$ cat src/rtl/uart_receiver.sv
// UART receiver with oversampled bit timing, 6-9 data bits, optional
// even/odd parity and one or two stop bits. Words are presented
// right-justified with a valid/ack handshake plus overrun and parity flags.
module uart_receiver #(
  parameter int OVERSAMPLE = 8
) (
  input  logic       i_clk,
  input  logic       i_rst,
  input  logic       i_ce,
  input  logic [1:0] i_length,
  input  logic       i_stop2,
  input  logic       i_parity,
  input  logic       i_odd,
  input  logic       i_rx,
  input  logic       i_ack,
  output logic [8:0] o_data,
  output logic       o_valid,
  output logic       o_busy,
  output logic       o_overrun_err,
  output logic       o_parity_err
);

  localparam int CW = $clog2(OVERSAMPLE);
  localparam logic [CW-1:0] HALF_LAST = CW'(OVERSAMPLE / 2 - 1);
  localparam logic [CW-1:0] FULL_LAST = CW'(OVERSAMPLE - 1);

  typedef enum logic [2:0] {
    IDLE   = 3'd0,
    START  = 3'd1,
    DATA   = 3'd2,
    PARITY = 3'd3,
    STOP1  = 3'd4,
    STOP2  = 3'd5
  } state_t;

  state_t      state_q, state_d;
  logic [CW-1:0] tickCnt_q, tickCnt_d;
  logic [3:0]  bitIdx_q, bitIdx_d;
  logic [8:0]  shiftReg_q, shiftReg_d;
  logic        parBit_q, parBit_d;
  logic [1:0]  length_q, length_d;
  logic        stop2_q, stop2_d;
  logic        parityEn_q, parityEn_d;
  logic        odd_q, odd_d;
  logic [8:0]  data_q, data_d;
  logic        valid_q, valid_d;
  logic        overrun_q, overrun_d;
  logic        parErr_q, parErr_d;
  logic        rxMeta_q, rxSync_q;
  logic [3:0]  lastIdx;
  logic        complete;

  // Two-flop synchronizer for the asynchronous serial line, idles high
  always_ff @(posedge i_clk) begin
    if (!i_rst) begin
      rxMeta_q <= 1'b1;
      rxSync_q <= 1'b1;
    end else begin
      rxMeta_q <= i_rx;
      rxSync_q <= rxMeta_q;
    end
  end

  // FSM state register; reset aborts any frame in progress
  always_ff @(posedge i_clk) begin
    if (!i_rst) begin
      state_q <= IDLE;
    end else begin
      state_q <= state_d;
    end
  end

  // Frame datapath and output registers
  always_ff @(posedge i_clk) begin
    if (!i_rst) begin
      tickCnt_q  <= '0;
      bitIdx_q   <= '0;
      shiftReg_q <= '0;
      parBit_q   <= 1'b0;
      length_q   <= '0;
      stop2_q    <= 1'b0;
      parityEn_q <= 1'b0;
      odd_q      <= 1'b0;
      data_q     <= '0;
      valid_q    <= 1'b0;
      overrun_q  <= 1'b0;
      parErr_q   <= 1'b0;
    end else begin
      tickCnt_q  <= tickCnt_d;
      bitIdx_q   <= bitIdx_d;
      shiftReg_q <= shiftReg_d;
      parBit_q   <= parBit_d;
      length_q   <= length_d;
      stop2_q    <= stop2_d;
      parityEn_q <= parityEn_d;
      odd_q      <= odd_d;
      data_q     <= data_d;
      valid_q    <= valid_d;
      overrun_q  <= overrun_d;
      parErr_q   <= parErr_d;
    end
  end

  // Index of the final data bit for the frame's latched length code
  always_comb begin
    lastIdx = 4'd7;
    case (length_q)
      2'd0: lastIdx = 4'd7;
      2'd1: lastIdx = 4'd8;
      2'd2: lastIdx = 4'd6;
      2'd3: lastIdx = 4'd5;
      default: lastIdx = 4'd7;
    endcase
  end

  // Next-state and datapath updates; sampling only happens on ticks,
  // while the ack handshake is serviced on every clock
  always_comb begin
    state_d    = state_q;
    tickCnt_d  = tickCnt_q;
    bitIdx_d   = bitIdx_q;
    shiftReg_d = shiftReg_q;
    parBit_d   = parBit_q;
    length_d   = length_q;
    stop2_d    = stop2_q;
    parityEn_d = parityEn_q;
    odd_d      = odd_q;
    data_d     = data_q;
    valid_d    = valid_q;
    overrun_d  = overrun_q;
    parErr_d   = parErr_q;
    complete   = 1'b0;

    if (i_ce) begin
      case (state_q)
        IDLE: begin
          if (!rxSync_q) begin
            state_d    = START;
            tickCnt_d  = '0;
            bitIdx_d   = '0;
            shiftReg_d = '0;
            length_d   = i_length;
            stop2_d    = i_stop2;
            parityEn_d = i_parity;
            odd_d      = i_odd;
          end
        end
        START: begin
          if (tickCnt_q == HALF_LAST) begin
            tickCnt_d = '0;
            state_d   = rxSync_q ? IDLE : DATA;
          end else begin
            tickCnt_d = tickCnt_q + 1'b1;
          end
        end
        DATA: begin
          if (tickCnt_q == FULL_LAST) begin
            tickCnt_d            = '0;
            shiftReg_d[bitIdx_q] = rxSync_q;
            if (bitIdx_q == lastIdx) begin
              state_d = parityEn_q ? PARITY : STOP1;
            end else begin
              bitIdx_d = bitIdx_q + 4'd1;
            end
          end else begin
            tickCnt_d = tickCnt_q + 1'b1;
          end
        end
        PARITY: begin
          if (tickCnt_q == FULL_LAST) begin
            tickCnt_d = '0;
            parBit_d  = rxSync_q;
            state_d   = STOP1;
          end else begin
            tickCnt_d = tickCnt_q + 1'b1;
          end
        end
        STOP1: begin
          if (tickCnt_q == FULL_LAST) begin
            tickCnt_d = '0;
            if (stop2_q) begin
              state_d = STOP2;
            end else begin
              complete = 1'b1;
            end
          end else begin
            tickCnt_d = tickCnt_q + 1'b1;
          end
        end
        STOP2: begin
          if (tickCnt_q == FULL_LAST) begin
            tickCnt_d = '0;
            complete  = 1'b1;
          end else begin
            tickCnt_d = tickCnt_q + 1'b1;
          end
        end
        default: begin
          state_d = IDLE;
        end
      endcase
    end

    if (complete) begin
      state_d   = IDLE;
      data_d    = shiftReg_q;
      parErr_d  = parityEn_q & ((^shiftReg_q ^ parBit_q) != odd_q);
      overrun_d = valid_q & ~i_ack;
      valid_d   = 1'b1;
    end else if (i_ack) begin
      valid_d = 1'b0;
    end
  end

  assign o_data        = data_q;
  assign o_valid       = valid_q;
  assign o_busy        = (state_q != IDLE);
  assign o_overrun_err = overrun_q;
  assign o_parity_err  = parErr_q;

endmodule

$ cat config.mk
export PLATFORM = asap7
export DESIGN_NAME = uart_receiver
export DESIGN_NICKNAME = d
export VERILOG_FILES = /design/src/rtl/uart_receiver.sv
export SDC_FILE = /design/constraint.sdc
export NUM_CORES = 1
export LEC_CHECK = 0
export BUFFER_PORTS_ARGS = -buffer_cell BUFx3_ASAP7_75t_R
export CAP_MARGIN = 15
export CORE_MARGIN = 1
export CORE_UTILIZATION = 40
export CORNER = TC
export CTS_CLUSTER_DIAMETER = 15
export CTS_CLUSTER_SIZE = 30
export DETAILED_ROUTE_END_ITERATION = 16
export GPL_TIMING_DRIVEN = 0
export PLACE_DENSITY_LB_ADDON = 0.1
export SETUP_SLACK_MARGIN = 15.0
export SLEW_MARGIN = 20
export SYNTH_ARGS = -nofsm -noshare
export SYNTH_HDL_FRONTEND = slang
export SYNTH_SLANG_ARGS = --single-unit
export TNS_END_PERCENT = 100
$ cat constraint.sdc
# times in ps, capacitances in fF
create_clock -name i_clk -period 360 [get_ports i_clk]
set_input_delay 72 -clock i_clk [delete_from_list [all_inputs] [get_ports i_clk]]
set_output_delay 72 -clock i_clk [all_outputs]
set_load 10 [all_outputs]
==> results.toml, run 1 <==
[min_path]
min_from = "i_rx"
hold_path.class = "input pin to flip-flop"
whs_path_depth = 2
min_to = "rxMeta_q"

[die]
row_count = 33
die_x_um = 11.2
die-area_sq_um = 126
io_pins = 23
die_h_um = 11.2
start_util = 0.418
coreArea_sq_um = 81.8

[cells_and_area]
most-common-layout-cells = "DFFHQNx1, INVx1, NAND2x1"
final_common_cell = "DFFHQNx1"
fillers = 447
drive_above_1_share = 0.389
instances_no_fill = 369
final_util = 0.481
antenna_cells = 0
nets = 312
syn_to_final_growth_pct = 15.2

[status]
status = "complete, no violations"

[setup_path]
max_stage_delay_ps = 57
crit_top_cell = "BUFx3"
critPathRequiredTime_ps = 288
cp_data_arrival_time_ps = 219
worstSetupPathType = "flip-flop to output port"
r2r_end = "shiftReg_q[5]"
r2r-start = "state_q[2]"
end_kind = "output port"
critPathTopFamily = "buffers and inverters"
regToRegSetupSlack_ps = 70
worstPathMaxFanout = 10
cp_cell_sequence = "BUFx3, NAND3x2, BUFx3"
ff2ff_path_depth = 6
cpMaxStageDelayCell = "DFFHQNx1"
startpoint_type = "flip-flop"
path_buf_inv = 2

[grt]
groute.layer.m4.usage = 0.0229
grt_pass1_wl_um = 1020
grt_overflow = 0
grtUsagem3 = 0.110
grt_pass1_vias = 2120
top_usage_layer = "M2"
grt_usage = 0.0640
grtUsagem2 = 0.165
grt_max_degree = 14

[sta]
clock_skew_ps = 5.92
period_needed_ps = 291
drv_slew = 0
post-route-period-util = 0.807
finalSetupTns_ps = 0
rsz0062_at_grt = "false"
hold_violations = 0
relSlewSlack = 0.675
tightestPinTransition_ps = 104
max_freq_mhz = 3440
finalSetupViolCount = 0

[power_and_ir_drop]
power.density_mw_per_mm2 = 8480
p_leak_nw = 40.0
vdd_drop_max_mv = 3.44
p_total_w = 0.000334

[logic_synthesis]
synth-seq-area-share = 0.333
ys_types = 32
synth_warnings = 1
syn_avg_cell_area_sq_um = 0.125
yosys-top-cells-area = "DFFHQNx1, OA211x2, NAND2x1, XNOR2x2, AO21x1"
yosysTopAreaCellShare = 0.333
ys_ff_latch = 39
synthCells = 274
synth_fp_nets = 284
synth_area_sq_um = 34.2
synth_top_cell_by_area = "DFFHQNx1"

[clock_tree]
cts_sinks = 39
h-tree-depth = 2
post_cts_resized = 0
cts_tree = "built"
clk_latency_ps = 56
cts_max_path_buffers = 2
numCtsBuffers = 5
cts_root_buf = "BUFx2"
cts.reportedPaths.clkPinSlew_ps = 39
cts_setup_buffers = 0
hold_buffers = 0

[placement]
gp_congestion = 0.543
port_buffers = 21
dp.cells = 361
dp_hpwl_um = 491

[routing]
wl_per_cell_um = 1.73
ant_nets = 0
avgViaCountPerCell = 6.64
drc = 0
drt-initial-drc-count = 76
routed_wl_um = 637
dr.pass1.iters = 4
num_vias = 2449

[job]
max_cap_viol_count = 0
-- area by class of cell --
| cell class | count | area, sq um | area share |
|---|---|---|---|
| multi-input combinational | 185 | 19.8 | 0.504 |
| clock buffer | 8 | 1.44 | 0.0367 |
| tap | 66 | 1.92 | 0.0489 |
| sequential | 39 | 11.4 | 0.289 |
| buffer | 20 | 1.63 | 0.0415 |
| timing repair buffer | 21 | 1.84 | 0.0467 |
| inverter | 30 | 1.31 | 0.0333 |
-- power breakdown --
group | switching (W) | total, W | internal [W]
logic | 0.0000448 | 0.0000720 | 0.0000272
registers | 0.00000203 | 0.000135 | 0.000133
clock network | 0.0000461 | 0.000127 | 0.0000806
-- flip-flops by register name (all words and copies together), names as in the netlist --
signal and flops:
o_parity_err 1, o_valid 1, rxMeta_q 1, state_q 3, parityEn_q 1, parBit_q 1, tickCnt_q 3, odd_q 1
shiftReg_q 9, bitIdx_q 4, length_q 2, o_data 9, rxSync_q 1, o_overrun_err 1, stop2_q 1
-- synthesized netlist by cell type --
cell / instances
DFFHQNx1: 39
INVx1: 30
NAND2x1: 28
OA211x2: 25
AO21x1: 16
AND2x2: 14
BUFx2: 14
AOI21x1: 12
OA21x2: 12
NOR2x1: 10
OR3x1: 10
AND3x1: 9
XNOR2x2: 9
AND4x1: 6
OR2x2: 5
OR5x1: 5
AND5x1: 4
BUFx3: 4
OAI21x1: 4
AOI211x1: 3
NOR3x1: 2
OR4x1: 2
XOR2x2: 2
AO211x2: 1
AO221x1: 1
AO22x1: 1
AOI221x1: 1
BUFx4f: 1
BUFx6f: 1
NAND3x1: 1
NAND3x2: 1
OAI22x1: 1
-- kinds of logic (layout without fill, tap and decap cells) --
logic type	Yosys count	in the layout	share of synthesized area
flip-flops	39	39	0.333
buffers and inverters	50	79	0.0862
AND/OR/NAND/NOR	97	97	0.272
AO/OA/AOI/OAI	77	77	0.257
XOR/XNOR	11	11	0.0516
-- routing by layer --
layer	wire length, um	vias up
M1	-	1004
M2	299	1287
M3	269	144
M4	56	14
M5	11	0
M6	0	0
M7	0	-
-- stage by stage --
step           hold slack (ps)  area, sq um  setup slack [ps]
2_1_floorplan             45.7         34.2              92.3
3_3_place_gp              45.9         37.9              76.8
3_5_place_dp              46.0         37.9              77.3
4_1_cts                   30.2         39.4              68.9
5_1_grt                   27.4         39.4              57.6
6_report                  31.8         39.4              69.5
-- how the worst max path moves through the flow --
stage | startpoint | end | depth (start not counted)
after CTS | state_q[2] | o_busy | 3
after floorplan | tickCnt_q[2] | shiftReg_q[6] | 5
after global routing | state_q[2] | o_busy | 3
final | state_q[2] | o_busy | 3
after global placement | bitIdx_q[0] | bitIdx_q[2] | 6
after detailed placement | tickCnt_q[2] | shiftReg_q[5] | 5
No activity file was read; power rests on OpenSTA's default activity.
==> run 2: changes to the inputs <==
- ABC_AREA: default -> 1
- clock period: 360 -> 245 ps (I/O delays scaled with it)
==> results.toml, run 2 <==
[logic_synthesis]
synth_fp_nets = 301
async_reset_ff_frac = 0
post-synth-top-count-cell = "INVx1"
netlist_top_cells_count = "INVx1, DFFHQNx1, NAND2x1"
synth-seq-area-share = 0.323
syn_avg_cell_area_sq_um = 0.121
ys_types = 29
synth_area_sq_um = 35.2
synthCells = 291
yosys-top-cells-area = "DFFHQNx1, OA21x2, NAND2x1, AOI21x1, OAI21x1"
synth_top_cell_by_area = "DFFHQNx1"
synth_flop_cell = "DFFHQNx1"
synth_warnings = 1
ys_ff_latch = 39
yosysTopAreaCellShare = 0.323

[min_path]
hold_path.class = "input pin to flip-flop"
min_to = "rxMeta_q"
whs_path_depth = 2
min_from = "i_rx"

[setup_path]
end_kind = "output port"
startpoint = "state_q[0]"
startpoint_type = "flip-flop"
critPathRequiredTime_ps = 196
cp_data_arrival_time_ps = 211
worstPathMaxFanout = 2
r2r-start = "state_q[0]"
r2r_end = "bitIdx_q[0]"
regToRegSetupSlack_ps = -15
ff2ff_path_depth = 9
worstSetupPathType = "flip-flop to output port"

[routing]
dr_wl_m4_um = 41
dr.pass1.iters = 3
wl_per_cell_um = 1.54
drc = 0
routed_wl_um = 644
wl_m3_um = 302
num_vias = 2469
ant_nets = 0
drt-initial-drc-count = 20
avgViaCountPerCell = 5.91
m2Wirelength_um = 287

[sta]
tightestPinTransition_ps = 95.9
period_needed_ps = 260
max_freq_mhz = 3840
hold_violations = 0
rsz0062_at_grt = "true"
post-route-period-util = 1.06
relSlewSlack = 0.700
clock_skew_ps = 5.56
drv_slew = 0
setup_slack_ps = -15.5
finalSetupViolCount = 26

[cells_and_area]
final_common_cell = "BUFx3"
drive_above_1_share = 0.414
most-common-layout-cells = "BUFx3, DFFHQNx1, INVx1"
syn_to_final_growth_pct = 24.2
nets = 359
antenna_cells = 0
final_util = 0.509

[grt]
grt_pass1_wl_um = 1040
grt_usage = 0.0638
grt_max_degree = 13
grt_overflow = 0
grt_pass1_vias = 2294

[die]
io_pins = 23
start_util = 0.410
row_count = 34
die_x_um = 11.4
coreArea_sq_um = 85.8
die_h_um = 11.4
die-area_sq_um = 129

[clock_tree]
cts_sinks = 39
cts_max_path_buffers = 2
numCtsBuffers = 5
cts_root_buf = "BUFx2"
cts.reportedPaths.clkPinSlew_ps = 38
clk_latency_ps = 54
hold_buffers = 0
cts_tree = "built"
h-tree-depth = 2

[status]
status = "finished, violations left"
failed_checks = "negative setup slack"

[job]
max_cap_viol_count = 0

[power_and_ir_drop]
vdd_drop_max_mv = 3.47
power.density_mw_per_mm2 = 13100
p_leak_nw = 48.9

[placement]
place_ws_ps = -29.0
dp_hpwl_um = 469
gp_congestion = 0.516
port_buffers = 22
==> run 2: cell count changes after synthesis, moves of 8 or more <==
cell,change
AND2x2,-8
AOI21x1,+8
BUFx2,-10
INVx1,+12
NOR2x1,+12
OA211x2,-22
OA21x2,+14
OAI21x1,+13
OR3x1,+11
XNOR2x2,-8
XOR2x2,+8
==> run 2: final cells by class <==
| class | instances | area [sq um] |
|---|---|---|
| fillers | 477 | 42.1 |
| multi-input cells | 194 | 20.7 |
| flip-flops and latches | 39 | 11.4 |
| repair buffers | 51 | 5.16 |
| inverters | 46 | 2.26 |
| well taps | 68 | 1.98 |
| plain buffers | 12 | 1.55 |
| clock buffers | 6 | 0.437 |
| clock inverters | 2 | 0.146 |
==> run 2: logic make-up (layout without fill, tap and decap cells) <==
group | Yosys count | after routing | share of synthesized area
simple gates | 99 | 99 | 0.269
xor+xnor | 11 | 11 | 0.0502
compound gates | 84 | 84 | 0.257
buf+inv | 58 | 117 | 0.0999
flops | 39 | 39 | 0.323
==> run 2: critical path, stage by stage, from the launching register on <==
cell,delay (ps)
DFFHQNx2,72
BUFx6f,23
NAND2x2,12
NOR2x2,16
INVx3,11
BUFx6f,22
==> run 2: how the worst max path moves through the flow <==
stage | endpoint | slack [ps]
finish | o_busy | -15
global route | o_busy | -26
CTS | state_q[2] | -15
detailed placement | bitIdx_q[0] | -29
global placement | bitIdx_q[1] | -30
floorplan | bitIdx_q[0] | -9
==> run 2: repair_timing <==
| item | CTS | global route |
|---|---|---|
| gates resized for setup | 15 | 11 |
| gates cloned | 2 | 0 |
| pin swaps | 5 | 22 |
| setup buffers | 17 | 10 |
| setup endpoints to repair | 37 | 34 |
==> run 2: routing by layer <==
metal / vias up / global-route usage / share of wire
M1: 1055 / - / -
M7: - / 0 / 0
M4: 17 / 0.0166 / 0.064
M2: 1328 / 0.152 / 0.45
M3: 69 / 0.126 / 0.47
M5: 0 / 0.0159 / 0.020
M6: 0 / 0 / 0
==> run 2: stage by stage <==
step	area [sq um]	instances	power [W]	hold slack, ps	TNS (ps)
detailed placement	39.5	381	0.000406	46.1	-494
finish	43.7	418	0.000571	9.64	-182
CTS	42.4	408	0.000545	8.22	-307
floorplan	35.6	291	0.000382	45.7	-85.3
global route	43.7	418	0.000590	5.49	-479
global placement	39.5	381	0.000406	46.1	-471
==> run 2: power breakdown <==
| part | switching (W) | internal [W] | leakage (nW) | total [W] |
|---|---|---|---|---|
| clock network | 0.0000651 | 0.0000283 | 0.563 | 0.0000934 |
| logic | 0.000146 | 0.000129 | 39.7 | 0.000275 |
| registers | 0.00000515 | 0.000198 | 8.65 | 0.000203 |
==> run 3: changes to the inputs <==
- CORE_UTILIZATION: 40 -> 41
==> results.toml, run 3 (same netlist as run 2, synthesis figures left out) <==
[power_and_ir_drop]
cell_internal_pwr_w = 0.000337
vdd_drop_max_mv = 3.29
pwr-share-comb = 0.460
switchingPower_w = 0.000210
seq_power_share = 0.370
p_leak_nw = 47.6
switching_share = 0.384
power.density_mw_per_mm2 = 12700
p_clk_frac = 0.170

[cells_and_area]
syn_to_final_growth_pct = 23.0
final_util = 0.510
final_area_sq_um = 43.3
final_common_cell = "BUFx3"
antenna_cells = 0
fillers = 501
drive_above_1_share = 0.414
nets = 357
most-common-layout-cells = "BUFx3, DFFHQNx1, INVx1"

[clock_tree]
cts_max_path_buffers = 2
cts_sinks = 39
hold_buffers = 0
cts_root_buf = "BUFx2"
numCtsBuffers = 5
cts.reportedPaths.clkPinSlew_ps = 38
cts_tree = "built"
h-tree-depth = 2
clk_latency_ps = 54

[grt]
grt_pass1_wl_um = 1070
grt_pass1_vias = 2347
grt_max_degree = 13
grt_usage = 0.0665
grt_overflow = 0

[sta]
clock_skew_ps = 5.82
finalSetupTns_ps = -230
rsz0062_at_grt = "true"
drv_slew = 0
finalSetupViolCount = 30
tightestPinTransition_ps = 101
setup_slack_ps = -14.0
post-route-period-util = 1.06
relSlewSlack = 0.686
max_freq_mhz = 3860
hold_violations = 0
period_needed_ps = 259

[setup_path]
startpoint_type = "flip-flop"
cp_data_arrival_time_ps = 302
critPathRequiredTime_ps = 288
regToRegSetupSlack_ps = -14
end_kind = "flip-flop"
worstSetupPathType = "flip-flop to flip-flop"
worstPathMaxFanout = 5

[placement]
gp_congestion = 0.511
place_area_sq_um = 39.5
port_buffers = 22
dp_hpwl_um = 472

[die]
die_h_um = 11.3
die-area_sq_um = 127
row_count = 34
coreArea_sq_um = 84.8
io_pins = 23
start_util = 0.415
die_x_um = 11.3

[routing]
dr_wl_m4_um = 30
drc = 0
ant_nets = 0
wl_m3_um = 307
num_vias = 2424
drt-initial-drc-count = 57
wl_per_cell_um = 1.55
m2Wirelength_um = 289
dr.pass1.iters = 2
avgViaCountPerCell = 5.83
routed_wl_um = 643

[status]
status = "finished, violations left"
failed_checks = "negative setup slack"

[min_path]
hold_path.class = "input pin to flip-flop"

[job]
max_cap_viol_count = 0
run 3: changes by cell type in the layout (fill, tap and decap cells not counted), sizes merged:
cell / before / now
BUF: 69 / 67
run 3: path summary, 6_finish.rpt:
path                                 start   endpoint  cells after the start
worst max-delay path            state_q[0]  o_data[1]                      8
worst min-delay path                  i_rx   rxMeta_q                      2
worst max register to register  state_q[0]  o_data[1]                      8
worst min register to register    rxMeta_q   rxSync_q                      1
run 3: worst max-delay path: stages (launching register included):
cell	delay, ps
DFFHQNx2	69
BUFx3	27
BUFx3	23
INVx2	12
OAI21x1	21
NOR2x2	29
BUFx6f	25
OA21x2	21
OA21x2	21
run 3: power by group through the flow:
stage / Clock [W] / Sequential [W] / Combinational, W
finish: 0.0000929 / 0.000203 / 0.000252
global route: 0.000102 / 0.000203 / 0.000263
CTS: 0.0000969 / 0.000203 / 0.000249
detailed placement: 0 / 0.000215 / 0.000191
global placement: 0 / 0.000215 / 0.000191
floorplan: 0 / 0.000214 / 0.000167
run 3: cell type report:
cell class	instances	area, sq um	area share
multi-input cells	194	20.8	0.481
flip-flops and latches	39	11.4	0.264
repair buffers	49	4.72	0.109
inverters	46	2.22	0.0512
well taps	68	1.98	0.0458
plain buffers	12	1.55	0.0357
clock buffers	6	0.437	0.0101
clock inverters	2	0.146	0.00337
run 3: metrics by stage:
| step | hold slack [ps] | std cells | setup slack, ps | total power, W |
|---|---|---|---|---|
| finish | 10.1 | 416 | -14.0 | 0.000548 |
| global route | 5.16 | 416 | -21.1 | 0.000568 |
| CTS | 8.50 | 411 | -11.9 | 0.000549 |
| detailed placement | 47.0 | 381 | -28.1 | 0.000406 |
| global placement | 46.1 | 381 | -30.1 | 0.000406 |
| floorplan | 45.7 | 291 | -8.92 | 0.000382 |
run 3: repair_timing:
| action | 4_1_cts | 5_1_grt |
|---|---|---|
| pin swaps | 7 | 4 |
| endpoints found under the setup margin | 35 | 37 |
| gates resized for setup | 21 | 0 |
| gates cloned | 3 | 0 |
| setup buffers | 19 | 5 |
run 3: layer usage:
| layer | GRT usage | vias up | share of wire |
|---|---|---|---|
| M1 | - | 1051 | - |
| M2 | 0.160 | 1308 | 0.45 |
| M3 | 0.132 | 51 | 0.48 |
| M4 | 0.0155 | 14 | 0.047 |
| M5 | 0.0154 | 0 | 0.022 |
| M6 | 0 | 0 | 0 |
| M7 | 0 | - | 0 |
